[src/rtl/multicycle_control_unit.sv]
// multicycle_control_unit: multi-cycle RV32I control FSM that sequences one shared ALU and one memory port,
// with a ready-based memory handshake, an optional wait timeout and a sticky illegal-instruction trap.
// Define CU_BRANCH_EXT_EN to also decode blt/bge/bltu/bgeu; when it is undefined only beq/bne are legal.
module multicycle_control_unit #(
    parameter int MEM_TIMEOUT = 16,
    parameter int CNT_W       = 5
) (
    input  logic       clk,
    input  logic       rst_n,
    input  logic [6:0] opcode,
    input  logic [2:0] func3,
    input  logic       func7_5,
    input  logic       zero,
    input  logic       lt,
    input  logic       ltu,
    input  logic       mem_ready,
    output logic       mem_req,
    output logic       adr_src,
    output logic [1:0] mem_we,
    output logic [2:0] mem_read_mode,
    output logic       ir_write,
    output logic       pc_write,
    output logic       reg_write,
    output logic [1:0] alu_src_a,
    output logic [1:0] alu_src_b,
    output logic [1:0] result_src,
    output logic [3:0] alu_control,
    output logic [3:0] state,
    output logic       illegal
);
    typedef enum logic [3:0] {
        RST, FETCH, DECODE, MEMADR, MEMRD, MEMWB, MEMWR,
        EXEC_R, EXEC_I, ALUWB, BRANCH, JAL, LUI, TRAP
    } state_t;

    localparam logic [6:0] OP_LOAD  = 7'b0000011;
    localparam logic [6:0] OP_STORE = 7'b0100011;
    localparam logic [6:0] OP_R     = 7'b0110011;
    localparam logic [6:0] OP_I     = 7'b0010011;
    localparam logic [6:0] OP_B     = 7'b1100011;
    localparam logic [6:0] OP_JAL   = 7'b1101111;
    localparam logic [6:0] OP_LUI   = 7'b0110111;

    state_t           cur, nxt;
    logic [CNT_W-1:0] cnt;
    logic             in_wait, timeout, taken, br_ok, ld_ok, st_ok;
    logic [3:0]       alu_op;

    assign state   = cur;
    assign in_wait = (cur == FETCH) || (cur == MEMRD) || (cur == MEMWR);
    assign timeout = (MEM_TIMEOUT != 0) && in_wait && !mem_ready && (cnt == CNT_W'(MEM_TIMEOUT - 1));
    assign ld_ok   = (func3 == 3'b000) || (func3 == 3'b001) || (func3 == 3'b010) ||
                     (func3 == 3'b100) || (func3 == 3'b101);
    assign st_ok   = func3 < 3'b011;

    // Branch condition and legality of the branch func3 encoding
    always_comb begin
        taken = 1'b0;
        br_ok = 1'b1;
        case (func3)
            3'b000:  taken = zero;
            3'b001:  taken = !zero;
`ifdef CU_BRANCH_EXT_EN
            3'b100:  taken = lt;
            3'b101:  taken = !lt;
            3'b110:  taken = ltu;
            3'b111:  taken = !ltu;
`endif
            default: br_ok = 1'b0;
        endcase
    end

`ifndef CU_BRANCH_EXT_EN
    logic unused_flags;
    assign unused_flags = lt ^ ltu;
`endif

    // ALU operation for R-type and I-type execution; sub only exists in R-type
    always_comb begin
        case (func3)
            3'b000:  alu_op = (opcode == OP_R && func7_5) ? 4'b0001 : 4'b0000;
            3'b001:  alu_op = 4'b1000;
            3'b010:  alu_op = 4'b0101;
            3'b011:  alu_op = 4'b1010;
            3'b100:  alu_op = 4'b0110;
            3'b101:  alu_op = func7_5 ? 4'b1001 : 4'b0111;
            3'b110:  alu_op = 4'b0011;
            default: alu_op = 4'b0010;
        endcase
    end

    // Next-state selection; wait states leave on mem_ready or trap on timeout
    always_comb begin
        nxt = cur;
        case (cur)
            RST:     nxt = FETCH;
            FETCH:   nxt = mem_ready ? DECODE : (timeout ? TRAP : FETCH);
            DECODE:  nxt = (opcode == OP_LOAD || opcode == OP_STORE) ? MEMADR :
                           (opcode == OP_R)   ? EXEC_R :
                           (opcode == OP_I)   ? EXEC_I :
                           (opcode == OP_B)   ? BRANCH :
                           (opcode == OP_JAL) ? JAL :
                           (opcode == OP_LUI) ? LUI : TRAP;
            MEMADR:  nxt = (opcode == OP_LOAD) ? (ld_ok ? MEMRD : TRAP) : (st_ok ? MEMWR : TRAP);
            MEMRD:   nxt = mem_ready ? MEMWB : (timeout ? TRAP : MEMRD);
            MEMWB:   nxt = FETCH;
            MEMWR:   nxt = mem_ready ? FETCH : (timeout ? TRAP : MEMWR);
            EXEC_R:  nxt = ALUWB;
            EXEC_I:  nxt = ALUWB;
            ALUWB:   nxt = FETCH;
            BRANCH:  nxt = br_ok ? FETCH : TRAP;
            JAL:     nxt = ALUWB;
            LUI:     nxt = ALUWB;
            TRAP:    nxt = TRAP;
            default: nxt = RST;
        endcase
    end

    // State register, wait counter (counts only unanswered wait cycles) and sticky trap flag
    always_ff @(posedge clk or negedge rst_n) begin
        if (!rst_n) begin
            cur     <= RST;
            cnt     <= '0;
            illegal <= 1'b0;
        end else begin
            cur     <= nxt;
            cnt     <= (in_wait && !mem_ready) ? cnt + CNT_W'(1) : '0;
            illegal <= illegal | (nxt == TRAP);
        end
    end

    // Datapath controls decoded from the current state
    always_comb begin
        mem_req       = 1'b0;
        adr_src       = 1'b0;
        mem_we        = 2'b00;
        mem_read_mode = 3'b000;
        ir_write      = 1'b0;
        pc_write      = 1'b0;
        reg_write     = 1'b0;
        alu_src_a     = 2'b00;
        alu_src_b     = 2'b00;
        result_src    = 2'b00;
        alu_control   = 4'b0000;
        case (cur)
            FETCH: begin
                mem_req    = 1'b1;
                alu_src_b  = 2'b10;
                result_src = 2'b10;
                ir_write   = mem_ready;
                pc_write   = mem_ready;
            end
            DECODE: begin
                alu_src_a = 2'b01;
                alu_src_b = 2'b01;
            end
            MEMADR: begin
                alu_src_a = 2'b10;
                alu_src_b = 2'b01;
            end
            MEMRD: begin
                mem_req       = 1'b1;
                adr_src       = 1'b1;
                mem_read_mode = (func3 == 3'b000) ? 3'b001 : (func3 == 3'b001) ? 3'b010 :
                                (func3 == 3'b100) ? 3'b011 : (func3 == 3'b101) ? 3'b100 : 3'b000;
            end
            MEMWB: begin
                result_src = 2'b01;
                reg_write  = 1'b1;
            end
            MEMWR: begin
                mem_req = 1'b1;
                adr_src = 1'b1;
                mem_we  = (func3 == 3'b000) ? 2'b01 : (func3 == 3'b001) ? 2'b10 :
                          (func3 == 3'b010) ? 2'b11 : 2'b00;
            end
            EXEC_R: begin
                alu_src_a   = 2'b10;
                alu_control = alu_op;
            end
            EXEC_I: begin
                alu_src_a   = 2'b10;
                alu_src_b   = 2'b01;
                alu_control = alu_op;
            end
            ALUWB: reg_write = 1'b1;
            BRANCH: begin
                alu_src_a   = 2'b10;
                alu_control = 4'b0001;
                pc_write    = br_ok && taken;
            end
            JAL: begin
                alu_src_a = 2'b01;
                alu_src_b = 2'b10;
                pc_write  = 1'b1;
            end
            LUI: begin
                alu_src_b   = 2'b01;
                alu_control = 4'b0100;
            end
            default: ;
        endcase
    end
endmodule

[config.mk]
export PLATFORM = ihp-sg13g2
export DESIGN_NAME = multicycle_control_unit
export DESIGN_NICKNAME = d
export VERILOG_FILES = /design/src/rtl/multicycle_control_unit.sv
export SDC_FILE = /design/constraint.sdc
export NUM_CORES = 1
export LEC_CHECK = 0
export BUFFER_PORTS_ARGS = -buffer_cell sg13g2_buf_2
export CORE_MARGIN = 17
export CORE_UTILIZATION = 40
export CTS_CLUSTER_DIAMETER = 80
export DETAILED_ROUTE_END_ITERATION = 10
export SLEW_MARGIN = 40
export SYNTH_ARGS = -nofsm -noshare
export SYNTH_HDL_FRONTEND = slang
export SYNTH_SLANG_ARGS = --single-unit
[constraint.sdc]
create_clock -name clk -period 1.44 [get_ports clk]
set_input_delay 0.288 -clock clk [delete_from_list [all_inputs] [get_ports clk]]
set_output_delay 0.288 -clock clk [all_outputs]
set_load 0.05 [all_outputs]
**Word-level counts from Yosys, hierarchy flattened**

Cells that the tools add are included.

- Reduce and logical (&&, ||, !) cells: 26
- Muxes and demuxes: 41
- $lt $le $gt $ge: 1
- Eq/ne operators: 28
- Bitwise gates (word level): 1
- Add/sub/neg operators: 1

Operators by type and width:

| cell | count |
|---|---|
| $mux 4 | 13 |
| $pmux 4 s9 | 1 |
| $eq 4x4->1 const B | 7 |
| $pmux 4 s7 | 1 |
| $mux 3 | 8 |
| $eq 7x6->1 const B | 3 |
| $eq 4x3->1 const B | 4 |
| $eq 7x7->1 const B | 2 |
| $pmux 2 s2 | 3 |
| $pmux 4 s3 | 1 |
| $reduce_or 2->1 | 6 |
| $reduce_or 4->1 | 3 |
| $eq 3x3->1 const B | 3 |
| $eq 4x2->1 const B | 2 |
| $mux 2 | 4 |
| $eq 7x2->1 const B | 1 |
| $eq 7x5->1 const B | 1 |
| $logic_or 1x1->1 | 7 |
| $mux 1 | 7 |
| $eq 3x2->1 const B | 2 |
| $reduce_or 3->1 | 2 |
| $add 5x1->5 const B | 1 |
| $eq 5x4->1 const B | 1 |
| $mux 5 | 1 |
| 10 further kinds | 14 |

- Register bits: 10
- Output and inout bits: 25
- Logic and storage cells: 101

**Logic depth before layout (Yosys ltp)**

Gate-level depths: netlist of the first run.

- Depth in word-level cells: 10
- Mapped depth: 7
- Gate-level depth less buffers: 6

**Worst setup path after synthesis of the first run**

Ideal clock, no wire load.

- Path type: reg2out
- Start: reg cur[1] (netlist: state[1])
- End: out pc_write
- Data required time: 1.152 ns
- Cell stages (with the launch flop): 6
- Slack: -0.243 ns
- Arrival: 1.395 ns
- Cell sequence: dfrbpq_1 -> buf_2 -> nand2b_1 -> nor2_1 -> nand2_1 -> o21ai_1

- Longest elaborated chain between the ends: 2
- Elaborated cells between the ends (all ways): 4

RTL lines:

| what | line | RTL |
|---|---|---|
| start: declaration | 44 | `state_t cur, nxt;` |
| start signal: assignment | 126 | `cur <= nxt;` |
| $eq 4x4->1 or $eq 4x1->1 (tied branches) | 145 | `case (cur)` |
| $pmux 1 s3 * | 145 |  |
| end: declaration | 22 | `output logic pc_write,` |

Mark *: on every way between the ends. The rest lies on a longest branch, timed or not.

**Final worst setup path of the first run**

- Start: reg cur[0] (netlist: state[0])
- End: out pc_write

The elaborated chain is that of the path after synthesis.

==> metrics.txt, run 1 <==
Hold Crit Start illegal; Iteration-0 DRC Markers between 50 and 60; total track usage slightly below 6%; share of cells above drive strength 1 a little under 30%; htree depth 1; critical path class reg -> out; worst reg2reg startpoint state[0]; RSZ-0062 raised after global routing false; Initial Utilization between 40 and 50%; area share of the largest cell type after synthesis 24.1%; Synth area leader dfrbpq_1; Routed WL between 4 and 5 mm; Ys Warns 1; pins over their fanout limit 0; Via density just under 6; TritonCTS clock tree done; CTS sink cnt 10; Synth Instances roughly 170; P per Cell Area 746 mW/mm²; Ant. Diodes 0; clock root cell buf_4; Max Fanout on Critical Path 7; Critical Path Max Stage Delay 0.26 ns; routability congestion estimate ~0.5; placed cell area 0.00239 mm²; worst hold margin ~0.28 ns; Req. time, crit path between 1 and 1.5 ns; hold path cells 2; via count 1307; Rows 18; vias in the first global route about 1.3k; first-pass GRT wire length around 7.5 mm; reg2reg path depth 8; HP Class reg -> reg; ranking of synthesized cells by area dfrbpq_1 24%, o21ai_1 8.0%, nor2_1 7.5%; CP Launch Type flip-flop; Max Clk Rate between 700 and 800 MHz; Design Area, Final approximately 0.0025 mm²; detailed-route DRC error count 0; GRT overflow 0; post-route ant nets 0; fin. max-slew vios 0; peak supply drop roughly 8.6 mV; Core Area approximately 0.0048 mm²; IO Port Bufs 39; pin count of the biggest net entering global routing 9; leakage power roughly 150 nW; WL per Instance between 20 and 25 µm; max_slew headroom 92.3%; period utilization between 90% and 100%; library cells used by synthesis 34; Max clock buf depth 2; max_cap viols 0; die height ~110 µm; total die area around 0.011 mm²; Post-Syn Area ~0.0020 mm²; WP data arrival ~1.1 ns; worst reg2reg endpoint illegal; status completed; Reg clk slew, reported paths 0.04 ns; final setup vio count 0; first-pass detailed-route iteration total 4; Critical Path End Type primary output; Buf/Inv on CP 1; Reg2Reg Setup Slack about 0.2 ns; CP Cell Sequence nand2b_2 > nor2_2 > nand2_1 > o21ai_1 > buf_2; commonest cells after routing, fill and taps aside 36 x buf_2, 20 x nor2_1, 18 x o21ai_1, 18 x buf_1, 12 x inv_1; Area Overhead vs Synth 24.4%; Fin. Hold Viols 0; tap cell count 0; Top Ports 42; initial antenna violation count 0; Mapped Nets roughly 190; Die Wd between 100 and 150 µm; Hold EP illegal; clock skew 0.00331 ns; min cycle time layout approximately 1.4 ns; #FFs+latches synth 10; Worst-Margin Slew about 0.19 ns; clock latency on the worst-skew pair 0.17 ns; Nets 238; sequential cell area fraction in the yosys report about a quarter; CP top delay family simple AND/OR/NAND/NOR gates; CTS Buf Count 3; most common cell after layout, fill and taps aside buf_2; fin util a little over half; HPWL Detailed between 3 and 4 mm; CP max-delay cell dfrbpq_1; Mean Syn Cell Area 12.1 µm²
logic make-up after synthesis:
group | Yosys count | synth area share, %
buffers and inverters | 25 | 11.2
AOI/OAI and AO/OA | 37 | 18.2
DFF | 10 | 24.1
xor gates and xnor gates | 9 | 6.42
and+or+nand+nor | 86 | 39.2
muxes | 1 | 0.892
stage by stage:
step / total power [mW] / worst slack, ns / std cells / setup TNS, ns
floorplan: 1.43 / -0.164 / 168 / -0.500
global placement: 1.69 / 0.0711 / 214 / 0
detailed placement: 1.71 / 0.0540 / 214 / 0
CTS: 1.85 / 0.00737 / 219 / 0
global route: 2.00 / 0.00304 / 220 / 0
finish: 1.89 / 0.0772 / 220 / 0
layer usage:
layer,GRT usage (%),routed length (µm),vias up
Metal1,-,-,687
Metal2,16.3,2720,577
Metal3,8.01,1800,43
Metal4,0,143,0
Metal5,0,0,-
synth_stat cells:
cell / number
o21ai_1: 18
nor2_2: 2
nand3_1: 3
or4_1: 1
or2_1: 2
nand2_2: 1
buf_2: 4
a21o_1: 5
xor2_1: 6
a22oi_1: 3
a221oi_1: 2
and4_1: 1
or2_2: 1
and3_1: 1
inv_1: 14
nor3_1: 11
or3_2: 1
or3_1: 1
a21oi_1: 9
nand4_1: 6
buf_1: 3
nor3_2: 1
nand3b_1: 3
nand2b_2: 1
nor4_1: 4
nand2b_1: 10
nand2_1: 10
nor2b_1: 4
and2_1: 1
dfrbpq_1: 10
nor2_1: 21
buf_8: 4
xnor2_1: 3
mux2_1: 1
final cells by class:
| class | instances | area [µm²] |
|---|---|---|
| flip-flops and latches | 10 | 494 |
| fillers | 309 | 2270 |
| repair buffers | 59 | 537 |
| clock buffers | 4 | 50.8 |
| inverters | 14 | 79.8 |
| multi-input cells | 133 | 1370 |
repair_timing:
item / CTS / global route
setup buffers: 1 / 1
resized for setup: 1 / 14
endpoints found under the setup margin: 1 / 12
hold buffers: 0 / 0
sequential cells by signal (all words and copies together) (netlist names):
signal	flops
cnt	5
illegal	1
state	4
worst max-delay path by stage:
| stage | startpoint | end | slack, ns | depth (start not counted) |
|---|---|---|---|---|
| 4_1_cts | state[3] | alu_control[0] | 0.007 | 5 |
| 5_1_grt | state[2] | alu_control[0] | 0.003 | 7 |
| 3_5_place_dp | opcode[6] | alu_control[0] | 0.05 | 8 |
| 3_3_place_gp | opcode[6] | alu_control[0] | 0.07 | 8 |
| 2_1_floorplan | state[3] | mem_read_mode[1] | -0.16 | 4 |
| 6_report | state[0] | pc_write | 0.08 | 5 |
power breakdown:
part	internal, mW	total (mW)	switching [mW]
Combinational	0.399	1.22	0.821
Sequential	0.470	0.526	0.0568
Clock	0.0841	0.142	0.0578
Total	0.953	1.89	0.936
tightest hold or removal path, stage by stage, from the launching register on:
cell and delay, ns:
dfrbpq_1 0.18, inv_1 0.04, o21ai_1 0.04
Power figures use the tool's default switching activity.
==> run 2, diff against run 1 <==
==> constraint.sdc (replaced) <==
create_clock -name clk -period 1.5 [get_ports clk]
set_input_delay 0.3 -clock clk [delete_from_list [all_inputs] [get_ports clk]]
set_output_delay 0.3 -clock clk [all_outputs]
set_load 0.05 [all_outputs]
==> metrics.txt, run 2 (synthesized netlist as in run 1, its figures left out) <==
post-CTS setup buffers 0 (-1); WL per Instance 21.2 µm (-0.20%); worst reg2reg startpoint cnt[0]; period utilization between 90 and 100%; htree depth 1 (unchanged); Routed Metal2 length 2.61 mm (-4.2%); clock root cell buf_4; most common cell after layout, fill and taps aside buf_2; Worst-Margin Slew 0.183 ns (-0.0101 ns); Critical Path End Type primary output; peak supply drop 2.99 mV (-65%); max reg flops 5 (unchanged); GRT overflow 0 (unchanged); Die Wd 105 µm (unchanged); DP Worst Slack 0.0751 ns (+0.0211 ns); IO Port Bufs 39 (unchanged); CTS hold repair buffers 0 (unchanged); Metal3 WL 1.86 mm (+2.9%); vias in the first global route 1316 (+4.7%); Core Area 0.00480 mm² (unchanged); routability congestion estimate 0.519 (+5.5%); Ant. Diodes 0 (unchanged); Metal4 routed WL 127 µm (-11%); share of cells above drive strength 1 25.3% (-3.7 points); final worst slack 0.0830 ns (+0.00582 ns); final setup vio count 0 (unchanged); Reg2Reg Setup Slack 0.30 ns (+0.10 ns); first-pass GRT wire length 7.58 mm (+1.4%); post-route ant nets 0 (unchanged); tap cell count 0 (unchanged); largest reg by FF count cnt; clock skew 0.000867 ns (-0.00244 ns); via count 1274 (-2.5%); CP Launch Type input port; Fillers 310 (+0.32%); Highest Signal Layer Metal5; worst reg2reg endpoint illegal; TritonCTS clock tree done; WP data arrival 1.12 ns (+0.05 ns); Tot Pwr 1.76 mW (-6.7%); pins over their fanout limit 0 (unchanged); min cycle time layout between 1 and 1.5 ns; reg2reg path depth 6 (-2); clock latency on the worst-skew pair 0.16 ns (about the same); commonest cells after routing, fill and taps aside 39 x buf_2, 20 x nor2_1, 18 x o21ai_1, 18 x buf_1, 14 x inv_1; Nets 236 (-0.84%); Top Ports 42 (unchanged); HP Class reg -> reg; max_cap viols 0 (unchanged); Via density 5.87 (-1.2%); RSZ-0062 raised after global routing false; Rows 18 (unchanged); Req. time, crit path 1.20 ns (+0.05 ns); HPWL Detailed 3.87 mm (-1.4%); Max Clk Rate ~710 MHz; Iteration-0 DRC Markers 91 (+69%); Area Overhead vs Synth 20.1%; total die area 0.0111 mm² (unchanged); Hold Crit Start illegal; Reg clk slew, reported paths 0.04 ns (about the same); pin count of the biggest net entering global routing 9 (unchanged); Max Fanout on Critical Path 5 (-2); fin. max-slew vios 0 (unchanged); detailed-route DRC error count 0 (unchanged); Initial Utilization 42.4% (unchanged); hold path cells 2 (unchanged); max_slew headroom 92.7% (+0.40 points); first-pass detailed-route iteration total 4 (unchanged); Gates resized, CTS repair 0 (-1); initial antenna violation count 0 (unchanged); status completed; P per Cell Area 722 mW/mm² (-3.3%); critical path class in -> out; Routed WL 4.59 mm (-1.6%); Hold EP illegal; total track usage 5.84% (+0.029 points); Max clock buf depth 2 (unchanged); die height 105 µm (unchanged); Fin. Hold Viols 0 (unchanged); leakage power 155 nW (+3.0%); CTS Buf Count 3 (unchanged); CTS sink cnt 10 (unchanged)
-- run 2: layout make-up --
| cell class | instances | area, µm² | share of cell area [%] |
|---|---|---|---|
| flip-flops and latches | 10 | 490 | 20.1 |
| multi-input cells | 133 | 1350 | 55.2 |
| repair buffers | 57 | 484 | 19.8 |
| clock buffers | 3 | 43.5 | 1.78 |
| inverters | 14 | 76.2 | 3.12 |
-- run 2: metal layers --
layer	up-vias	global-route usage [%]
Metal5	-	0
Metal4	4	0.310
Metal3	32	8.38
Metal2	557	15.6
Metal1	681	-
-- run 2: report_power, final --
group | switching [mW] | internal [mW]
combinational | 0.769 | 0.367
sequential | 0.0557 | 0.447
clock | 0.0508 | 0.0732
-- run 2: worst max-delay path by stage --
stage | slack, ns | startpoint | depth (start not counted) | to
floorplan | -0.19 | state[3] | 4 | mem_read_mode[1]
global placement | 0.09 | opcode[2] | 8 | alu_control[0]
detailed placement | 0.08 | opcode[2] | 8 | alu_control[0]
CTS | 0.04 | state[0] | 5 | alu_control[1]
global route | 0.01 | opcode[6] | 8 | alu_control[0]
finish | 0.08 | opcode[2] | 8 | alu_control[0]
-- run 2: critical path: stages --
cell	delay, ns
buf_2	0.07
or2_1	0.14
nor2_2	0.11
a21o_1	0.13
mux2_1	0.10
o21ai_1	0.05
o21ai_1	0.05
buf_2	0.17
-- run 2: per-stage QoR --
stage	instances	cell area, µm²	utilization, %	hold slack (ns)	TNS, ns
3_5_place_dp	214	2380	49.7	0.280	0
6_report	217	2440	50.9	0.286	0
4_1_cts	217	2430	50.6	0.291	0
5_1_grt	217	2440	50.9	0.307	0
3_3_place_gp	214	2380	49.7	0.273	0
2_1_floorplan	168	2050	-	0.282	-0.576
